This design was run with modified .lib files in place of the original ASAP7 PDK's. Gate delays, capacitances and power were changed (see the excerpt below), so these are not the results of the original ASAP7. The PDK's .lef, .gds and wire RC files are unchanged.

--- src/rtl/fetch_pkg.sv ---
// Shared types and defaults for the instruction fetch stage.
package fetch_pkg;

  localparam int ADDR_W_DEFAULT = 32;
  localparam int DATA_W_DEFAULT = 32;

  localparam logic [ADDR_W_DEFAULT-1:0] RESET_PC_DEFAULT = '0;
  localparam logic [ADDR_W_DEFAULT-1:0] PC_STEP_DEFAULT  = 1;

  // One fetched instruction together with the address it came from.
  typedef struct packed {
    logic [ADDR_W_DEFAULT-1:0] pc;
    logic [DATA_W_DEFAULT-1:0] instr;
  } fetch_entry_t;

endpackage

--- src/rtl/fetch_buffer.sv ---
// Two-entry in-order buffer between the fetch PC and decode.
// Entry e0 is always the head; e1 only holds data when count is 2.
// When the buffer empties, e0 keeps its last contents so the head outputs
// hold their previous values instead of toggling.
module fetch_buffer
  import fetch_pkg::*;
(
  input  logic         clk,
  input  logic         rst_n,
  input  logic         push,
  input  logic         pop,
  input  logic         flush,
  input  fetch_entry_t din,
  output fetch_entry_t head,
  output logic [1:0]   count
);

  fetch_entry_t e0;
  fetch_entry_t e1;

  assign head = e0;

  // Entry storage and occupancy; flush wins over any push or pop.
  always_ff @(posedge clk or negedge rst_n) begin
    if (!rst_n) begin
      count <= 2'd0;
      e0    <= '0;
      e1    <= '0;
    end else if (flush) begin
      count <= 2'd0;
    end else begin
      case ({push, pop})
        2'b10: begin
          if (count == 2'd0) e0 <= din;
          else               e1 <= din;
          count <= count + 2'd1;
        end
        2'b01: begin
          if (count == 2'd2) e0 <= e1;
          count <= count - 2'd1;
        end
        2'b11: begin
          // Occupancy is unchanged; the new entry lands behind whatever remains.
          if (count == 2'd1) begin
            e0 <= din;
          end else begin
            e0 <= e1;
            e1 <= din;
          end
        end
        default: ;
      endcase
    end
  end

endmodule

--- src/rtl/instruction_fetch.sv ---
// Fetch stage: owns the PC, addresses instruction memory, and queues
// {pc, instr} pairs for decode.
//
// Handshake to decode: out_valid means the head entry is meaningful; a
// transfer happens on a rising edge where out_valid & out_ready are both 1.
// While out_valid=1 and out_ready=0 the head (out_pc/out_instr) is held
// stable. out_valid never depends combinationally on out_ready.
module instruction_fetch
  import fetch_pkg::*;
#(
  parameter int                ADDR_W   = ADDR_W_DEFAULT,
  parameter int                DATA_W   = DATA_W_DEFAULT,
  parameter logic [ADDR_W-1:0] RESET_PC = RESET_PC_DEFAULT,
  parameter logic [ADDR_W-1:0] PC_STEP  = PC_STEP_DEFAULT
) (
  input  logic              clk,
  input  logic              rst_n,
  output logic [ADDR_W-1:0] imem_addr,
  input  logic [DATA_W-1:0] imem_data,
  input  logic              fetch_en,
  input  logic              redirect_valid,
  input  logic [ADDR_W-1:0] redirect_pc,
  output logic              out_valid,
  output logic [DATA_W-1:0] out_instr,
  output logic [ADDR_W-1:0] out_pc,
  input  logic              out_ready
);

  logic [ADDR_W-1:0] pc;
  logic [1:0]        count;
  logic              deq;
  logic              enq;
  fetch_entry_t      push_entry;
  fetch_entry_t      head;

  // The memory address comes straight from the PC register so the memory
  // read path never sees a combinational input-to-output loop.
  assign imem_addr = pc;

  assign out_valid = (count != 2'd0);
  assign deq       = out_valid & out_ready;
  // A redirect suppresses the fetch so the stale-path word is never queued.
  assign enq       = fetch_en & ~redirect_valid & ((count < 2'd2) | deq);

  assign push_entry = '{pc: pc, instr: imem_data};
  assign out_pc     = head.pc;
  assign out_instr  = head.instr;

  // Program counter: redirect first, else advance on each enqueued fetch.
  always_ff @(posedge clk or negedge rst_n) begin
    if (!rst_n) begin
      pc <= RESET_PC;
    end else if (redirect_valid) begin
      pc <= redirect_pc;
    end else if (enq) begin
      pc <= pc + PC_STEP;
    end
  end

  fetch_buffer u_buffer (
    .clk   (clk),
    .rst_n (rst_n),
    .push  (enq),
    .pop   (deq),
    .flush (redirect_valid),
    .din   (push_entry),
    .head  (head),
    .count (count)
  );

endmodule

--- config.mk ---
export PLATFORM = asap7
export DESIGN_NAME = instruction_fetch
export DESIGN_NICKNAME = d
export VERILOG_FILES = /design/src/rtl/fetch_pkg.sv /design/src/rtl/fetch_buffer.sv /design/src/rtl/instruction_fetch.sv
export SDC_FILE = /design/constraint.sdc
export NUM_CORES = 1
export LEC_CHECK = 0
export BUFFER_PORTS_ARGS = -buffer_cell BUFx2_ASAP7_75t_R
export CAP_MARGIN = 20
export CELL_PAD_IN_SITES_DETAIL_PLACEMENT = 1
export CELL_PAD_IN_SITES_GLOBAL_PLACEMENT = 2
export CORE_MARGIN = 1.2
export CORE_UTILIZATION = 42
export CORNER = TC
export CTS_BUF_LIST = BUFx8_ASAP7_75t_R
export CTS_CLUSTER_SIZE = 14
export DETAILED_ROUTE_END_ITERATION = 16
export HOLD_SLACK_MARGIN = 12.0
export PLACE_DENSITY_LB_ADDON = 0.08
export SYNTH_ARGS = -nofsm -noshare
export SYNTH_HDL_FRONTEND = slang
export SYNTH_SLANG_ARGS = --single-unit
export TC_NLDM_LIB_FILES = /design/modified/asap7sc7p5t_AO_RVT_TT_nldm_211120.lib /design/modified/asap7sc7p5t_INVBUF_RVT_TT_nldm_220122.lib /design/modified/asap7sc7p5t_OA_RVT_TT_nldm_211120.lib /design/modified/asap7sc7p5t_SIMPLE_RVT_TT_nldm_211120.lib /design/modified/asap7sc7p5t_SEQ_RVT_TT_nldm_220123.lib
--- constraint.sdc ---
# times in ps, capacitances in fF
create_clock -name clk -period 1690 [get_ports clk]
set_input_delay 169 -clock clk [delete_from_list [all_inputs] [get_ports clk]]
set_output_delay 169 -clock clk [all_outputs]
set_load 1 [all_outputs]
--- asap7_excerpts/config.mk ---
# Some lines of asap7/config.mk
# A value set with ?= is a default, which the design's own settings replace.
export DONT_USE_CELLS          = *x1p*_ASAP7* *xp*_ASAP7*
export DONT_USE_CELLS          += SDF* ICG*
export PLACE_DENSITY ?= 0.60
export MIN_ROUTING_LAYER       ?= M2
export MIN_CLK_ROUTING_LAYER   ?= M4
export MAX_ROUTING_LAYER       ?= M7
--- asap7_excerpts/tech.lef ---
# Some lines of asap7/lef/asap7_tech_1x_201209.lef
LAYER M1
  TYPE ROUTING ;
  DIRECTION VERTICAL ;
  PITCH 0.036 ;
  WIDTH 0.018 ;
END M1
LAYER M2
  TYPE ROUTING ;
  DIRECTION HORIZONTAL ;
  WIDTH 0.018 ;
  PITCH 0.045 0.036 ;
END M2
LAYER M3
  TYPE ROUTING ;
  DIRECTION VERTICAL ;
  PITCH 0.036 ;
  WIDTH 0.018 ;
END M3
LAYER M4
  TYPE ROUTING ;
  DIRECTION HORIZONTAL ;
  PITCH 0.048 ;
  WIDTH 0.024 ;
END M4
LAYER M5
  TYPE ROUTING ;
  DIRECTION VERTICAL ;
  PITCH 0.048 ;
  WIDTH 0.024 ;
END M5
LAYER M6
  TYPE ROUTING ;
  DIRECTION HORIZONTAL ;
  PITCH 0.064 ;
  WIDTH 0.032 ;
END M6
LAYER M7
  TYPE ROUTING ;
  DIRECTION VERTICAL ;
  PITCH 0.064 ;
  WIDTH 0.032 ;
  TYPE ROUTING ;
  DIRECTION VERTICAL ;
END M7
# Some lines of asap7/lef/asap7sc7p5t_28_R_1x_220121a.lef
SITE asap7sc7p5t
  CLASS CORE ;
  SIZE 0.054 BY 0.270 ;
END asap7sc7p5t
--- asap7_excerpts/setRC.tcl ---
# Some lines of asap7/setRC.tcl
# Resistance in kohm and capacitance in fF, per um of wire. Final timing uses extracted values instead.
set_layer_rc -layer M2 -resistance 4.62311E-02 -capacitance 1.84542E-01
set_layer_rc -layer M3 -resistance 3.63251E-02 -capacitance 1.53955E-01
set_layer_rc -layer M4 -resistance 2.03083E-02 -capacitance 1.89434E-01
set_layer_rc -layer M5 -resistance 1.93005E-02 -capacitance 1.71593E-01
set_layer_rc -layer M6 -resistance 1.18619E-02 -capacitance 1.76146E-01
set_layer_rc -layer M7 -resistance 1.25311E-02 -capacitance 1.47030E-01
set_wire_rc -signal -resistance 3.23151E-02 -capacitance 1.73323E-01
set_wire_rc -clock -resistance 5.13971E-02 -capacitance 1.44549E-01
--- asap7_excerpts/modified/cells.lib ---
/* Modified .lib (not the original ASAP7 values) */
/* Excerpt of the modified library that the flow read. It holds, for a selection of cell families,
   the type with the most total area after synthesis (run 1). It also covers part of the worst setup
   path after layout (run 1). Some of that path's arcs have their delay table, with only the index
   points near the path's slews and loads. Where several tables fit an arc's edges, the slowest sets
   its delay; tables that set no delay on this path are left out. The other tables are samples, cut
   to their first index points. All files have the units and conditions of the first. Everything
   else is left out. */
/* /design/modified/asap7sc7p5t_AO_RVT_TT_nldm_211120.lib (modified) */
library (asap7sc7p5t_AO_RVT_TT_nldm_211120) {
  delay_model : table_lookup;
  capacitive_load_unit (1,ff);
  leakage_power_unit : "1pW";
  time_unit : "1ps";
  voltage_unit : "1V";
  nom_voltage : 0.7;
  lu_table_template (delay_template_7x7_x1) {
    variable_1 : input_net_transition;
    variable_2 : total_output_net_capacitance;
  }
  power_lut_template (power_template_7x7_x1) {
    variable_1 : input_transition_time;
    variable_2 : total_output_net_capacitance;
  }
  cell (AO21x1_ASAP7_75t_R) {
    area : 0.08748;
    leakage_power () {
      value : 236.599;
    }
    pin (Y) {
      direction : output;
      function : "(A1 * A2) + (B)";
      internal_power () {
        related_pin : "B";
        when : "(!A1 * !A2)";
        rise_power (power_template_7x7_x1) {
          index_1 ("5, 10, 20");
          index_2 ("0.72, 1.44");
          values ( \
            "0.0636754, 0.0662294", \
            "0.0610546, 0.0634643", \
            "0.0584867, 0.0605176" \
          );
        }
      }
    }
    pin (A1) {
      direction : input;
      capacitance : 0.656109;
    }
    pin (A2) {
      direction : input;
      capacitance : 0.672624;
    }
    pin (B) {
      direction : input;
      capacitance : 0.67347;
    }
  }
  cell (AOI21x1_ASAP7_75t_R) {
    area : 0.11664;
    pin (Y) {
      direction : output;
      function : "(!A1 * !B) + (!A2 * !B)";
      timing () {
        related_pin : "B";
        timing_sense : negative_unate;
        timing_type : combinational;
        when : "(A1 * !A2)";
        cell_rise (delay_template_7x7_x1) {
          index_1 ("10, 20, 40");
          index_2 ("0.72, 1.44");
          values ( \
            "13.2821, 16.6112", \
            "16.8151, 20.2531", \
            "21.6621, 26.3203" \
          );
        }
      }
    }
    pin (A1) {
      direction : input;
      capacitance : 1.31277;
    }
    pin (A2) {
      direction : input;
      capacitance : 1.13668;
    }
    pin (B) {
      direction : input;
      capacitance : 1.33856;
    }
  }
}
/* /design/modified/asap7sc7p5t_INVBUF_RVT_TT_nldm_220122.lib (modified) */
library (asap7sc7p5t_INVBUF_RVT_TT_nldm_211120) {
  lu_table_template (delay_template_7x7_x1) {
    variable_1 : input_net_transition;
    variable_2 : total_output_net_capacitance;
  }
  cell (BUFx2_ASAP7_75t_R) {
    area : 0.0729;
    leakage_power () {
      value : 240.11;
    }
    pin (Y) {
      direction : output;
      function : "A";
      timing () {
        related_pin : "A";
        timing_sense : positive_unate;
        timing_type : combinational;
        cell_rise (delay_template_7x7_x1) {
          index_1 ("5, 10");
          index_2 ("1.44, 2.88");
          values ( \
            "24.1661, 28.8975", \
            "26.7029, 31.3349" \
          );
        }
      }
    }
    pin (A) {
      direction : input;
      capacitance : 0.491537;
    }
  }
  cell (BUFx3_ASAP7_75t_R) {
    area : 0.08748;
    pin (Y) {
      direction : output;
      function : "A";
      timing () {
        related_pin : "A";
        timing_sense : positive_unate;
        timing_type : combinational;
        cell_fall (delay_template_7x7_x1) {
          index_1 ("80, 160");
          index_2 ("46.08, 92.16");
          values ( \
            "124.111, 194.552", \
            "142.31, 212.834" \
          );
        }
      }
    }
    pin (A) {
      direction : input;
      capacitance : 0.579223;
    }
  }
  cell (INVx1_ASAP7_75t_R) {
    area : 0.04374;
    leakage_power () {
      value : 114.596;
    }
    pin (Y) {
      direction : output;
      function : "!A";
    }
    pin (A) {
      direction : input;
      capacitance : 0.675722;
    }
  }
  cell (INVx3_ASAP7_75t_R) {
    area : 0.0729;
    pin (Y) {
      direction : output;
      function : "!A";
      timing () {
        related_pin : "A";
        timing_sense : negative_unate;
        timing_type : combinational;
        cell_fall (delay_template_7x7_x1) {
          index_1 ("160, 320");
          index_2 ("46.08, 92.16");
          values ( \
            "114.245, 168.166", \
            "153.884, 225.969" \
          );
        }
      }
    }
    pin (A) {
      direction : input;
      capacitance : 1.92588;
    }
  }
}
/* /design/modified/asap7sc7p5t_OA_RVT_TT_nldm_211120.lib (modified) */
library (asap7sc7p5t_OA_RVT_TT_nldm_211120) {
  lu_table_template (delay_template_7x7_x1) {
    variable_1 : input_net_transition;
    variable_2 : total_output_net_capacitance;
  }
  cell (OA211x2_ASAP7_75t_R) {
    area : 0.11664;
    pin (Y) {
      direction : output;
      function : "(A1 * B * C) + (A2 * B * C)";
      timing () {
        related_pin : "C";
        timing_sense : positive_unate;
        timing_type : combinational;
        when : "(A1 * !A2 * B)";
        cell_fall (delay_template_7x7_x1) {
          index_1 ("40, 80, 160, 320");
          index_2 ("11.52, 23.04");
          values ( \
            "102.585, 130.981", \
            "123.395, 151.796", \
            "157.412, 186.235", \
            "206.623, 236.285" \
          );
        }
      }
    }
    pin (A1) {
      direction : input;
      capacitance : 0.512497;
    }
    pin (A2) {
      direction : input;
      capacitance : 0.542753;
    }
    pin (B) {
      direction : input;
      capacitance : 0.413503;
    }
    pin (C) {
      direction : input;
      capacitance : 0.424677;
    }
  }
  cell (OA31x2_ASAP7_75t_R) {
    area : 0.2187;
    leakage_power () {
      value : 558.076;
    }
    pin (Y) {
      direction : output;
      function : "(A1 * B1) + (A2 * B1) + (A3 * B1)";
    }
    pin (A1) {
      direction : input;
      capacitance : 0.925844;
    }
    pin (A2) {
      direction : input;
      capacitance : 0.930633;
    }
    pin (A3) {
      direction : input;
      capacitance : 1.11682;
    }
    pin (B1) {
      direction : input;
      capacitance : 0.52689;
    }
  }
}
/* /design/modified/asap7sc7p5t_SIMPLE_RVT_TT_nldm_211120.lib (modified) */
library (asap7sc7p5t_SIMPLE_RVT_TT_nldm_211120) {
  lu_table_template (delay_template_7x7_x1) {
    variable_1 : input_net_transition;
    variable_2 : total_output_net_capacitance;
  }
  power_lut_template (power_template_7x7_x1) {
    variable_1 : input_transition_time;
    variable_2 : total_output_net_capacitance;
  }
  cell (AND2x2_ASAP7_75t_R) {
    area : 0.08748;
    leakage_power () {
      value : 419.401;
    }
    pin (Y) {
      direction : output;
      function : "(A * B)";
      timing () {
        related_pin : "B";
        timing_sense : positive_unate;
        timing_type : combinational;
        cell_fall (delay_template_7x7_x1) {
          index_1 ("160, 320");
          index_2 ("1.44, 2.88, 5.76");
          values ( \
            "73.7864, 79.1203, 87.5347", \
            "98.7196, 104.865, 114.158" \
          );
        }
      }
      internal_power () {
        related_pin : "B";
        rise_power (power_template_7x7_x1) {
          index_1 ("5, 10, 20");
          index_2 ("1.44, 2.88");
          values ( \
            "0.0963034, 0.100663", \
            "0.0944433, 0.0987553", \
            "0.0910926, 0.0935952" \
          );
        }
      }
    }
    pin (A) {
      direction : input;
      capacitance : 0.65249;
    }
    pin (B) {
      direction : input;
      capacitance : 0.710535;
    }
  }
  cell (NAND2x1_ASAP7_75t_R) {
    area : 0.08748;
    leakage_power () {
      value : 133.204;
    }
    pin (Y) {
      direction : output;
      function : "(!A) + (!B)";
      timing () {
        related_pin : "A";
        timing_sense : negative_unate;
        timing_type : combinational;
        cell_rise (delay_template_7x7_x1) {
          index_1 ("5, 10");
          index_2 ("0.72, 1.44");
          values ( \
            "12.6601, 16.2764", \
            "14.7528, 18.4879" \
          );
        }
      }
    }
    pin (A) {
      direction : input;
      capacitance : 1.0793;
    }
    pin (B) {
      direction : input;
      capacitance : 1.07946;
    }
  }
  cell (NOR2x1_ASAP7_75t_R) {
    area : 0.08748;
    leakage_power () {
      value : 191.206;
    }
    pin (Y) {
      direction : output;
      function : "(!A * !B)";
      timing () {
        related_pin : "A";
        timing_sense : negative_unate;
        timing_type : combinational;
        cell_rise (delay_template_7x7_x1) {
          index_1 ("5, 10");
          index_2 ("0.72, 1.44, 2.88");
          values ( \
            "10.3507, 13.4797, 19.6439", \
            "12.0276, 15.1813, 21.3775" \
          );
        }
      }
    }
    pin (A) {
      direction : input;
      capacitance : 1.09148;
    }
    pin (B) {
      direction : input;
      capacitance : 1.10873;
    }
  }
  cell (OR4x1_ASAP7_75t_R) {
    area : 0.10206;
    leakage_power () {
      value : 156.335;
    }
    pin (Y) {
      direction : output;
      function : "(A) + (B) + (C) + (D)";
      timing () {
        related_pin : "A";
        timing_sense : positive_unate;
        timing_type : combinational;
        cell_rise (delay_template_7x7_x1) {
          index_1 ("5, 10, 20");
          index_2 ("0.72, 1.44, 2.88");
          values ( \
            "26.1832, 32.1307, 43.4273", \
            "29.4713, 35.3906, 46.6977", \
            "35.1262, 41.049, 52.3709" \
          );
        }
      }
    }
    pin (A) {
      direction : input;
      capacitance : 0.61406;
    }
    pin (B) {
      direction : input;
      capacitance : 0.568411;
    }
    pin (C) {
      direction : input;
      capacitance : 0.56421;
    }
    pin (D) {
      direction : input;
      capacitance : 0.584249;
    }
  }
  cell (TIEHIx1_ASAP7_75t_R) {
    area : 0.04374;
    leakage_power () {
      value : 2.23592;
    }
    pin (H) {
      direction : output;
      function : "1";
    }
  }
  cell (XNOR2x2_ASAP7_75t_R) {
    area : 0.16038;
    leakage_power () {
      value : 674.13;
    }
    pin (Y) {
      direction : output;
      function : "(A * B) + (!A * !B)";
      timing () {
        related_pin : "A";
        timing_sense : positive_unate;
        timing_type : combinational;
        when : "B";
        cell_rise (delay_template_7x7_x1) {
          index_1 ("5, 10");
          index_2 ("1.44, 2.88");
          values ( \
            "33.0693, 38.6502", \
            "34.8129, 40.393" \
          );
        }
      }
    }
    pin (A) {
      direction : input;
      capacitance : 1.2839;
    }
    pin (B) {
      direction : input;
      capacitance : 1.24126;
    }
  }
}
/* /design/modified/asap7sc7p5t_SEQ_RVT_TT_nldm_220123.lib (modified) */
library (asap7sc7p5t_SEQ_RVT_TT_nldm_220123) {
  lu_table_template (delay_template_7x7) {
    variable_1 : input_net_transition;
    variable_2 : total_output_net_capacitance;
  }
  power_lut_template (passive_power_template_7x1) {
    variable_1 : input_transition_time;
  }
  cell (DFFASRHQNx1_ASAP7_75t_R) {
    area : 0.37908;
    leakage_power () {
      value : 663.676;
    }
    pin (QN) {
      direction : output;
      function : "IQN";
      timing () {
        related_pin : "CLK";
        timing_sense : non_unate;
        timing_type : rising_edge;
        cell_rise (delay_template_7x7) {
          index_1 ("5, 10");
          index_2 ("0.72, 1.44");
          values ( \
            "89.2376, 98.2623", \
            "92.2386, 101.26" \
          );
        }
      }
    }
    pin (CLK) {
      direction : input;
      capacitance : 0.513818;
      internal_power () {
        when : "(!D * !RESETN * !SETN * !QN)";
        rise_power (passive_power_template_7x1) {
          index_1 ("5, 10, 20");
          values ( \
            "0.245653, 0.242979, 0.23849" \
          );
        }
      }
    }
    pin (D) {
      direction : input;
      capacitance : 0.623464;
    }
    pin (RESETN) {
      direction : input;
      capacitance : 0.821167;
    }
    pin (SETN) {
      direction : input;
      capacitance : 1.19819;
    }
    ff (IQN,IQNN) {
      clear : "!SETN";
      clocked_on : "CLK";
      next_state : "!D";
      preset : "!RESETN";
    }
  }
}
# results with the modified .lib
# Yosys cells after proc, flatten, opt, wreduce, memory -nomap -nowiden
# Index checks and enable logic that the tools add are counted.
# totals
reg_bits	162
inputBits	69
word_cells	43
# op_classes
add_sub_neg	3
magnitude_cmp	1
eq_ne	9
muxes	11
n_bitwise	5
n_reduce_logical	8
# op_table
op	count
two-way mux 64 bit	5
one-hot mux 64 bit (3 select lines)	1
one-hot mux 64 bit (2 select lines)	1
two-way mux 32 bit	2
adder 32 x 1 -> 32 bit (second input constant)	1
AND reduction 4 bit	2
equality test 2 bit (second input constant)	3
nonzero test 2 bit	3
nonzero test 3 bit	2
equality test 2 x 1 -> 1 bit (second input constant)	2
inequality test 2 x 1 -> 1 bit (second input constant)	2
inequality test 2 bit (second input constant)	2
one-hot mux 2 bit (2 select lines)	1
bitwise AND 1 bit	3
adder 2 x 1 -> 2 bit (second input constant)	1
logical NOT 2 bit	1
less-than comparator 2 bit (second input constant)	1
two-way mux 2 bit	1
subtractor 2 x 1 -> 2 bit (second input constant)	1
NOT 1 bit	1
OR 1 bit	1

# Longest topological paths before layout
# Gate-level depths: netlist (run 1).
# depth
word_depth	7
mapped_depth	9

# Cells and area by module
# A second synthesis (run 1) with hierarchy kept.
# hier_totals
cells_unflattened	983
area_unflattened_um2	143.496
# modules_own_cells
mod	n_inst	cells_each	area_per_inst_um2	seq_area_each_um2
fetch_buffer	1	733	110.662	49.280
instruction_fetch	1	250	32.834	12.131

# Worst setup path after synthesis (run 1)
# No wires, ideal clock.
# synth_timing
path_type	register -> register
startpoint	reg pc[1], in the netlist imem_addr[1]
endpoint	reg pc[26], in the netlist imem_addr[26]
setup_ps	13.6
arrival_ps	595.1
required_ps	1676.4
setup_slack_ps	1081.3
stages_incl_launch_ff	7
cell_sequence	DFFASRHQNx1 > OR5x2 > OR2x2 > BUFx6f > OR4x1 > OR4x1 > OA211x2
# synth_via
elab_chain_cells	3
# synth_rtl
item	line	text
start, declared	instruction_fetch.sv:29	logic [ADDR_W-1:0] pc;
start signal, assigned	instruction_fetch.sv:54	pc <= redirect_pc;
start signal, assigned	instruction_fetch.sv:56	pc <= pc + PC_STEP;
adder 32 x 1 -> 32 bit	instruction_fetch.sv:56	
two-way mux 32 bit	instruction_fetch.sv:55	end else if (enq) begin
two-way mux 32 bit	instruction_fetch.sv:53	end else if (redirect_valid) begin
# Every way passes these cells. The select of a mux whose other input is x is not followed.
# A chain may end at the register's enable or synchronous reset.

# Worst setup path in the final report (run 1)
# layout_timing
startpoint	in redirect_valid
endpoint	reg u_buffer.e1[36] (netlist name)
# layout_via
elab_chain_cells	6
elab_cells_between_ends	10
cone_classes	eq/ne (4); mux (1); bitwise (3); reduce/logical (2)
# layout_rtl
item	line	text
start, declared	instruction_fetch.sv:21	input logic redirect_valid,
NOT 1 bit (no source line) *	-	
bitwise AND 1 bit (2 in a row)	instruction_fetch.sv:43	assign enq = fetch_en & ~redirect_valid & ((count < 2'd2) | deq);
equality test 2 bit	fetch_buffer.sv:32	case ({push, pop})
inequality test 2 bit (no source line) / nonzero test 2 bit (equally long branches)	-	
AND reduction 4 bit (no source line)	-	
end signal, assigned	fetch_buffer.sv:35	else e1 <= din;
end signal, assigned	fetch_buffer.sv:48	e1 <= din;
end, declared	fetch_buffer.sv:19	fetch_entry_t e1;
# Mark *: on every way between the ends. The rest lies on a longest branch, timed or not.

# Cells and area after synthesis (run 1), for the excerpt's cell types
# synth_cells_by_type
cell	count	total_area_um2
DFFASRHQNx1	162	61.411
AO21x1	125	10.935
AOI21x1	66	7.698
AND2x2	85	7.436
OA31x2	32	6.998
NOR2x1	74	6.474
BUFx2	80	5.832
OA211x2	42	4.899
INVx1	102	4.461
OR4x1	21	2.143
XNOR2x2	11	1.764
BUFx3	8	0.700
NAND2x1	4	0.350
TIEHIx1	1	0.044
other types (15)	103	11.139
total	916	132.284

# Cell delays on the worst setup path of the routed design (run 1)
# Loads are pin plus wire capacitance. Wire resistance can move a delay away from a plain table lookup.
# layout_launch
path_type	input -> register
port_arrival_ps	169.0
# layout_path_arcs
cell	pins	edges	wire_delay_in_ps	input_transition_ps	output_load_fF	arc_delay_ps
BUFx2	A to Y	rise to rise	0.0	0.1	0.60	18.9
BUFx3	A to Y	rise to rise	0.0	10.0	34.59	82.7
INVx3	A to Y	rise to fall	15.3	165.9	46.32	112.5
OA211x2	C to Y	fall to fall	2.2	148.7	14.72	158.2
BUFx3	A to Y	fall to fall	1.2	95.2	48.19	114.0
AND2x2	B to Y	fall to fall	28.2	199.7	1.44	79.9
AOI21x1	B to Y	fall to rise	0.1	22.7	0.72	17.5
# layout_path_end
arrival_ps	799.9
required_ps	1746.7
setup_slack_ps	946.8

# results with the modified .lib
==> results.py, run 1 <==
metrics = {
    "sta": {
        "worst_pin_slew_ps": 243,
        "finalMaxSlewViolations": 0,
        "finalHoldViolations": 0,
        "fmax_ghz": 1.35,
        "post-route-period-util_pct": 44.0,
        "post-route-min-period_ps": 743,
        "slew_headroom_pct": 24.1,
        "setup_viol": 0,
        "finClkSkew_ps": 5.93,
        "hold_ws_ps": 70.1,
        "rsz0062_at_grt": "false",
        "setup_tns_ps": 0,
    },
    "yosys": {
        "synth_area_um2": 132,
        "synth_cell_types": 29,
        "synth.avg_cell_area_um2": 0.144,
        "yosys_warnings": 1,
        "postSynthCellCount": 916,
        "ys_seq_area_share_pct": 46.4,
        "ys_seq_elements": 162,
    },
    "grt": {
        "grt_pass1_wl_um": 4820,
        "grt_usage_pct": 9.24,
        "grt_pass1_vias": 8976,
        "grt_overflow": 0,
        "grt_max_degree": 88,
    },
    "critical_path": {
        "required_ps": 1747,
        "setup.worst_path.end_class": "flop",
        "cpLargestDelayFamily": "buffers and inverters",
        "crit_chain": "BUFx2, BUFx3, INVx3, OA211x2, BUFx3, AND2x2, AOI21x1",
        "cp_common_cell": "BUFx3",
        "arrival_ps": 800,
        "critPathMaxFanout": 53,
        "crit_path_start_kind": "primary input",
        "crit_path_top_delay_cell": "OA211x2",
        "crit_buf_inv": 4,
        "worstSetupPathType": "in2reg",
        "crit_path_max_incr_delay_ps": 158,
        "r2r_slack_ps": 986,
    },
    "layout": {
        "final_cell_mix": "164 x BUFx2, 162 x DFFASRHQNx1, 162 x TIEHIx1",
        "antenna_cells": 0,
        "postLayoutCoreUtil_pct": 49.8,
        "areaGrowthSynthToFinish_pct": 16.7,
        "nNetsFinal": 1253,
        "drive_above_1_share_pct": 36.2,
        "final_common_cell": "BUFx2",
    },
    "route": {
        "ant_nets": 0,
        "drc": 0,
        "highest_layer": "M5",
        "wl_m2_um": 1250,
        "route.m4.wl_um": 231,
        "first_iter_violations": 196,
        "post_drt_wl_per_cell_um": 2.33,
        "firstDrtPassIters": 3,
        "wl_m3_um": 1470,
        "routed_via_density": 7.03,
        "num_vias": 9321,
        "wirelength_um": 3100,
    },
    "floorplanning": {
        "die_w_um": 20.1,
        "start_util_pct": 42.7,
        "die_y_um": 20.1,
        "boundaryPins": 166,
        "row_count": 65,
        "design.core.area_um2": 310,
        "die_area_um2": 406,
    },
    "status": {
        "outcome": "complete, no violations",
    },
    "placed_design": {
        "dp.final_hpwl_um": 2100,
        "gp_congestion": 0.543,
        "io_buffers": 165,
    },
    "clocking": {
        "htreeDepth": 4,
        "clk_latency_ps": 93,
        "cts.sinks": 162,
        "post-cts-setup-buffer-count": 0,
        "cts-root-buf": "BUFx8",
        "tritoncts": "built",
        "clk_pin_slew_ps": 27,
        "cts_buffers": 17,
        "clockBufferDepth": 2,
        "cts_hold_buffers": 0,
        "post_cts_resized": 0,
    },
    "pwr": {
        "ir_worst_vdd_mv": 0.598,
        "p_per_area_nw_per_um2": 2020,
        "leakagePower_nw": 230,
    },
    "flow_run": {
        "max_cap_violations": 0,
    },
    "worst_hold_path": {
        "hp-class": "in2async",
    },
}
[layer usage]
layer  GRT usage, %  up-vias
M7                0        -
M3             18.2      430
M6                0        0
M4             2.82      121
M5             2.80        0
M2             21.5     5334
M1                -     3436
[synthesized netlist by cell type (all sizes together)]
cell type,number,area [µm²]
AND3,4,0.350
AND2,85,7.44
NAND3,2,0.321
AO221,2,0.292
OR4,22,2.26
AO21,125,10.9
OR2,5,0.437
BUF,94,7.35
OA211,42,4.90
INV,102,4.46
NOR2,74,6.47
AOI211,1,0.175
NAND2,4,0.350
AO31,1,0.233
OA21,39,3.98
TIEHI,1,0.0437
XNOR2,11,1.76
AO22,3,0.394
OAI21,11,1.28
OR5,9,1.08
DFFASRHQN,162,61.4
AOI21,66,7.70
OR3,19,1.66
OA31,32,7.00
[state kept, by name, indices dropped and copies added (netlist names)]
signal,cells
imem_addr,32
u_buffer.count,2
u_buffer.e1,64
u_buffer.head,64
[where the power goes]
part,internal (W),switching (W),total [W]
clock network,0.0000320,0.0000470,0.0000790
registers,0.000128,0.0000220,0.000150
logic,0.0000348,0.0000481,0.0000830
[path summary, 6_finish.rpt]
path / startpoint / end / cells past startpoint
max: redirect_valid / u_buffer.e1[36]$_DFFE_PN0P_ / 7
min: rst_n / u_buffer.head[5]$_DFFE_PN0P_ / 1
max reg2reg: u_buffer.count[1]$_DFFE_PN0P_ / u_buffer.e1[36]$_DFFE_PN0P_ / 7
min reg2reg: u_buffer.e1[45]$_DFFE_PN0P_ / u_buffer.e1[45]$_DFFE_PN0P_ / 1
max in group asynchronous: rst_n / u_buffer.head[37]$_DFFE_PN0P_ / 2
min in group clk: imem_data[0] / u_buffer.e1[0]$_DFFE_PN0P_ / 2
[per-stage QoR]
| step | cells | power, W | setup WS (ps) | cell area, µm² |
|---|---|---|---|---|
| floorplan | 1077 | 0.000212 | 1081 | 139 |
| global route | 1326 | 0.000325 | 927 | 154 |
| detailed placement | 1294 | 0.000236 | 860 | 149 |
| CTS | 1325 | 0.000314 | 966 | 154 |
| global placement | 1294 | 0.000235 | 865 | 149 |
| finish | 1326 | 0.000312 | 947 | 154 |
[cell type report]
type | instances | area [µm²]
Tap cell | 130 | 3.79
Sequential cell | 162 | 61.4
Clock buffer | 20 | 3.50
Timing Repair Buffer | 182 | 14.0
Multi-Input combinational cell | 557 | 59.0
Inverter | 102 | 4.49
Clock inverter | 11 | 0.977
Fill cell | 2099 | 156
Tie cell | 162 | 7.09
[kinds of logic after synthesis]
kind of cell | count (synthesis) | share of synthesized area (%)
AOI/OAI and AO/OA | 322 | 27.9
and+or+nand+nor | 224 | 15.4
buffers and inverters | 196 | 8.93
DFF | 162 | 46.4
xor gates and xnor gates | 11 | 1.33
other | 1 | 0.0331
(Power assumes the default switching activity.)
==> run 2, diff against run 1 <==
- CORE_UTILIZATION: 42 -> 39
- clock period: 1690 -> 780 ps (I/O delays scaled with it)
# results with the modified .lib
==> run 2 against run 1 <==
Count of clock-buffer cells in the layout shrank 1. Clock skew grew 0.80 ps. Final cell count grew 5.2%. Total power grew 120%. First-iteration DRC count grew 28%. Die area grew 6.8%. Register-to-register slack lost 870 ps. Combinational power grew 130%. Critical path type is now reg2reg.
==> results.py, run 2 (synthesized netlist as in run 1, its figures left out) <==
metrics = {
    "sta": {
        "slew_headroom_pct": 34.7,
        "setup_tns_ps": 0,
        "post-route-min-period_ps": 662,
        "worst_pin_slew_ps": 209,
        "finalMaxSlewViolations": 0,
        "setup_viol": 0,
        "finClkSkew_ps": 6.72,
        "post-route-period-util_pct": 84.9,
        "rsz0062_at_grt": "false",
        "fmax_ghz": 1.51,
        "finalHoldViolations": 0,
    },
    "placed_design": {
        "gp_congestion": 0.545,
        "dp.final_hpwl_um": 2200,
        "io_buffers": 165,
    },
    "critical_path": {
        "setup.worst_path.end_class": "flop",
        "worstSetupPathType": "reg2reg",
        "arrival_ps": 745,
        "critPathMaxFanout": 10,
        "crit_path_start_kind": "flop",
        "required_ps": 863,
    },
    "floorplanning": {
        "die_area_um2": 433,
        "start_util_pct": 39.8,
        "die_w_um": 20.8,
        "boundaryPins": 166,
        "die_y_um": 20.8,
        "row_count": 67,
        "design.core.area_um2": 332,
    },
    "clocking": {
        "tritoncts": "built",
        "clk_latency_ps": 95,
        "cts_buffers": 17,
        "htreeDepth": 4,
        "cts-root-buf": "BUFx8",
        "cts.sinks": 162,
        "post-cts-setup-buffer-count": 0,
        "cts_hold_buffers": 49,
        "clk_pin_slew_ps": 26,
        "clockBufferDepth": 2,
    },
    "layout": {
        "final_cell_mix": "213 x BUFx2, 162 x DFFASRHQNx1, 162 x TIEHIx1",
        "drive_above_1_share_pct": 39.3,
        "areaGrowthSynthToFinish_pct": 20.3,
        "antenna_cells": 0,
        "postLayoutCoreUtil_pct": 47.9,
        "final_common_cell": "BUFx2",
        "nNetsFinal": 1317,
    },
    "flow_run": {
        "max_cap_violations": 0,
    },
    "grt": {
        "grt_pass1_vias": 9135,
        "grt_usage_pct": 9.10,
        "grt_overflow": 0,
        "grt_pass1_wl_um": 4980,
        "grt_max_degree": 65,
    },
    "route": {
        "post_drt_wl_per_cell_um": 2.32,
        "routed_via_density": 6.91,
        "num_vias": 9633,
        "ant_nets": 0,
        "drc": 0,
        "wirelength_um": 3230,
        "firstDrtPassIters": 5,
        "first_iter_violations": 251,
    },
    "pwr": {
        "leakagePower_nw": 238,
        "ir_worst_vdd_mv": 1.18,
        "p_per_area_nw_per_um2": 4210,
    },
    "worst_hold_path": {
        "hp-class": "in2reg",
    },
    "status": {
        "outcome": "complete, no violations",
    },
}
==> run 2: changes by cell type in the layout (fill, tap and decap cells not counted) <==
cell	previous run	this run
INVx6	1	0
BUFx24	1	0
INVx5	4	0
INVx2	1	3
INVx1	101	104
BUFx3	15	24
BUFx6f	1	7
INVx3	4	6
BUFx2	164	213
==> run 2: worst paths after layout <==
check,depth (start not counted),endpoint,slack [ps],from
max in group asynchronous,5,u_buffer.e1[53]$_DFFE_PN0P_,607,rst_n
min in group asynchronous,4,u_buffer.head[24]$_DFFE_PN0P_,37,rst_n
setup / recovery,5,imem_addr[26]$_DFFE_PN0P_,118,imem_addr[4]$_DFFE_PN0P_
hold reg to reg,1,u_buffer.e1[55]$_DFFE_PN0P_,96,u_buffer.e1[55]$_DFFE_PN0P_
setup reg to reg,5,imem_addr[26]$_DFFE_PN0P_,118,imem_addr[4]$_DFFE_PN0P_
hold / removal,3,imem_addr[17]$_DFFE_PN0P_,20,redirect_pc[17]
==> run 2: per-layer routing <==
| metal | GRT usage [%] | wire [µm] | share of wire (%) |
|---|---|---|---|
| M2 | 21.8 | 1380 | 43 |
| M3 | 17.8 | 1540 | 48 |
| M4 | 2.44 | 194 | 6.0 |
| M5 | 2.54 | 113 | 3.5 |
| M6 | 0 | 0 | 0 |
| M7 | 0 | 0 | 0 |
==> run 2: area by class of cell <==
type	instances	area [µm²]
timing repair buffer	246	19.0
sequential	162	61.4
fill	2239	173
tie	162	7.09
clock buffer	19	3.32
inverter	102	4.49
tap	134	3.91
multi-input combinational	557	59.0
clock inverter	13	0.846
==> run 2: where the power goes <==
| group | leakage, nW | switching (W) | internal [W] | total (W) |
|---|---|---|---|---|
| clock | 9.82 | 0.0000965 | 0.0000647 | 0.000161 |
| combinational | 160 | 0.000110 | 0.0000788 | 0.000189 |
| sequential | 68.6 | 0.0000438 | 0.000277 | 0.000321 |
==> run 2: critical path: stages (launching register included) <==
cell and delay, ps:
DFFASRHQNx1 153, OR5x2 155, OR2x2 96, OR4x1 102, OR4x1 82, OA211x2 62
==> run 2: per-stage QoR <==
| stage | hold WS [ps] | setup slack [ps] | cell area (µm²) | power (W) | std cells |
|---|---|---|---|---|---|
| 2_1_floorplan | 41.2 | 171 | 139 | 0.000460 | 1077 |
| 3_3_place_gp | 88.3 | 134 | 151 | 0.000512 | 1313 |
| 3_5_place_dp | 88.7 | 129 | 151 | 0.000514 | 1313 |
| 4_1_cts | 15.4 | 119 | 159 | 0.000677 | 1394 |
| 5_1_grt | 12.3 | 100 | 159 | 0.000699 | 1395 |
| 6_report | 20.5 | 118 | 159 | 0.000670 | 1395 |
==> run 3, diff against run 2 <==
- CORE_UTILIZATION: 39 -> 36
- clock period: 780 -> 538 ps (I/O delays scaled with it)
# results with the modified .lib
==> run 3 against run 2 <==
The flow now finishes with violations (negative setup slack). Total power is 49% higher. Non-clock buffer count is 113 higher. Design area grew 6.3%. Critical path depth grew 1. First-iteration DRC count rose by 7.2%. Via count is 4.6% higher. Wire length up 6.6%. Critical endpoint is now imem_addr[17]$_DFFE_PN0P_. Largest power group unchanged.
==> results.py, run 3 (synthesized netlist as in run 1, its figures left out) <==
metrics = {
    "critical_path": {
        "r2r_slack_ps": -36,
        "setup.worst_path.end_class": "flop",
        "critPathMaxFanout": 6,
        "required_ps": 604,
        "arrival_ps": 640,
        "worstSetupPathType": "reg2reg",
        "crit_path_start_kind": "flop",
    },
    "layout": {
        "drive_above_1_share_pct": 44.5,
        "antenna_cells": 0,
        "nNetsFinal": 1430,
        "final_cell_mix": "275 x BUFx2, 162 x DFFASRHQNx1, 162 x TIEHIx1",
        "areaGrowthSynthToFinish_pct": 27.8,
        "final_common_cell": "BUFx2",
    },
    "status": {
        "violations": "negative setup slack",
        "outcome": "finished, violations left",
    },
    "sta": {
        "post-route-period-util_pct": 107,
        "slew_headroom_pct": 31.6,
        "setup_viol": 21,
        "setup_tns_ps": -402,
        "worst_pin_slew_ps": 219,
        "rsz0062_at_grt": "true",
        "setup_ws_ps": -36.0,
        "finalMaxSlewViolations": 0,
        "finClkSkew_ps": 6.83,
        "hold_ws_ps": 19.2,
        "post-route-min-period_ps": 574,
        "fmax_ghz": 1.74,
        "finalHoldViolations": 0,
    },
    "clocking": {
        "clockBufferDepth": 2,
        "cts-root-buf": "BUFx8",
        "cts.sinks": 162,
        "cts_buffers": 17,
        "clk_latency_ps": 95,
        "htreeDepth": 4,
        "clk_pin_slew_ps": 28,
        "tritoncts": "built",
    },
    "floorplanning": {
        "die_area_um2": 465,
        "die_y_um": 21.6,
        "start_util_pct": 36.6,
        "die_w_um": 21.6,
        "boundaryPins": 166,
        "design.core.area_um2": 361,
        "row_count": 70,
    },
    "route": {
        "wirelength_um": 3450,
        "drc": 0,
        "num_vias": 10073,
        "first_iter_violations": 269,
        "firstDrtPassIters": 4,
        "post_drt_wl_per_cell_um": 2.28,
        "routed_via_density": 6.65,
        "ant_nets": 0,
    },
    "pwr": {
        "ir_worst_vdd_mv": 1.70,
        "p_comb_share_pct": 29.8,
        "pwr-share-clk_pct": 24.5,
        "sw_frac_of_total_pct": 37.7,
        "p_per_area_nw_per_um2": 5920,
        "leakagePower_nw": 261,
        "pwr-share-seq_pct": 45.7,
        "switching_power_w": 0.000378,
        "p_int_w": 0.000623,
    },
    "grt": {
        "grt_pass1_wl_um": 5320,
        "grt_usage_pct": 9.16,
        "grt_max_degree": 64,
        "grt_pass1_vias": 9767,
        "grt_overflow": 0,
    },
    "worst_hold_path": {
        "hp-class": "in2reg",
    },
    "placed_design": {
        "dp.final_hpwl_um": 2350,
        "gp_congestion": 0.531,
        "io_buffers": 165,
    },
    "flow_run": {
        "max_cap_violations": 0,
    },
}
## run 3: path summary, 6_finish.rpt
| check | startpoint | end | depth (start not counted) |
|---|---|---|---|
| max | imem_addr[4]$_DFFE_PN0P_ | imem_addr[17]$_DFFE_PN0P_ | 6 |
| min | redirect_pc[19] | imem_addr[19]$_DFFE_PN0P_ | 4 |
| max reg2reg | imem_addr[4]$_DFFE_PN0P_ | imem_addr[17]$_DFFE_PN0P_ | 6 |
| min reg2reg | u_buffer.e1[41]$_DFFE_PN0P_ | u_buffer.e1[41]$_DFFE_PN0P_ | 1 |
| min in group asynchronous | rst_n | u_buffer.head[28]$_DFFE_PN0P_ | 4 |
| max in group asynchronous | rst_n | imem_addr[22]$_DFFE_PN0P_ | 4 |
## run 3: repair_timing
action                     in CTS  in global routing
setup endpoints to repair      21                 23
gates cloned                    0                  0
hold buffers                  111                  1
setup buffers                   3                  3
pin swaps                      16                  5
hold endpoints to repair      142                  1
## run 3: final cells by class
class                           count  area (µm²)
Clock buffer                       19        3.32
Sequential cell                   162        61.4
Timing Repair Buffer              359        28.6
Inverter                          102        4.49
Tap cell                          140        4.08
Multi-Input combinational cell    557        59.0
Fill cell                        2451         192
Clock inverter                     13        1.04
Tie cell                          162        7.09
## run 3: power by group through the flow
stage	logic, W	clock network [W]	registers, W
global route	0.000321	0.000263	0.000462
finish	0.000298	0.000245	0.000457
CTS	0.000302	0.000251	0.000458
global placement	0.000288	0	0.000465
floorplan	0.000208	0	0.000459
detailed placement	0.000290	0	0.000466
## run 3: critical path: stages (launching register included)
cell and delay [ps]:
DFFASRHQNx1 126, OR4x1 108, OR4x2 123, BUFx3 46
OR3x1 65, XNOR2x2 54, AO21x1 22
## run 3: routing by layer
layer | global-route usage, % | part of all wire, % | wire length [µm] | vias to the layer above
M7 | 0 | 0 | 0 | -
M6 | 0 | 0 | 0 | 0
M5 | 2.20 | 2.8 | 98 | 0
M4 | 2.50 | 6.6 | 228 | 115
M3 | 18.6 | 49 | 1700 | 446
M2 | 21.4 | 41 | 1420 | 5721
M1 | - | - | - | 3791
## run 3: metrics by stage
stage | instances | total power [W] | util (%) | worst slack [ps] | area, µm²
finish | 1514 | 0.00100 | 46.8 | -36.0 | 169
global route | 1514 | 0.00105 | 46.8 | -50.0 | 169
CTS | 1510 | 0.00101 | 46.7 | -38.2 | 169
detailed placement | 1364 | 0.000756 | 43.1 | -49.9 | 156
global placement | 1364 | 0.000753 | 43.1 | -44.0 | 156
floorplan | 1077 | 0.000667 | - | -62.9 | 139
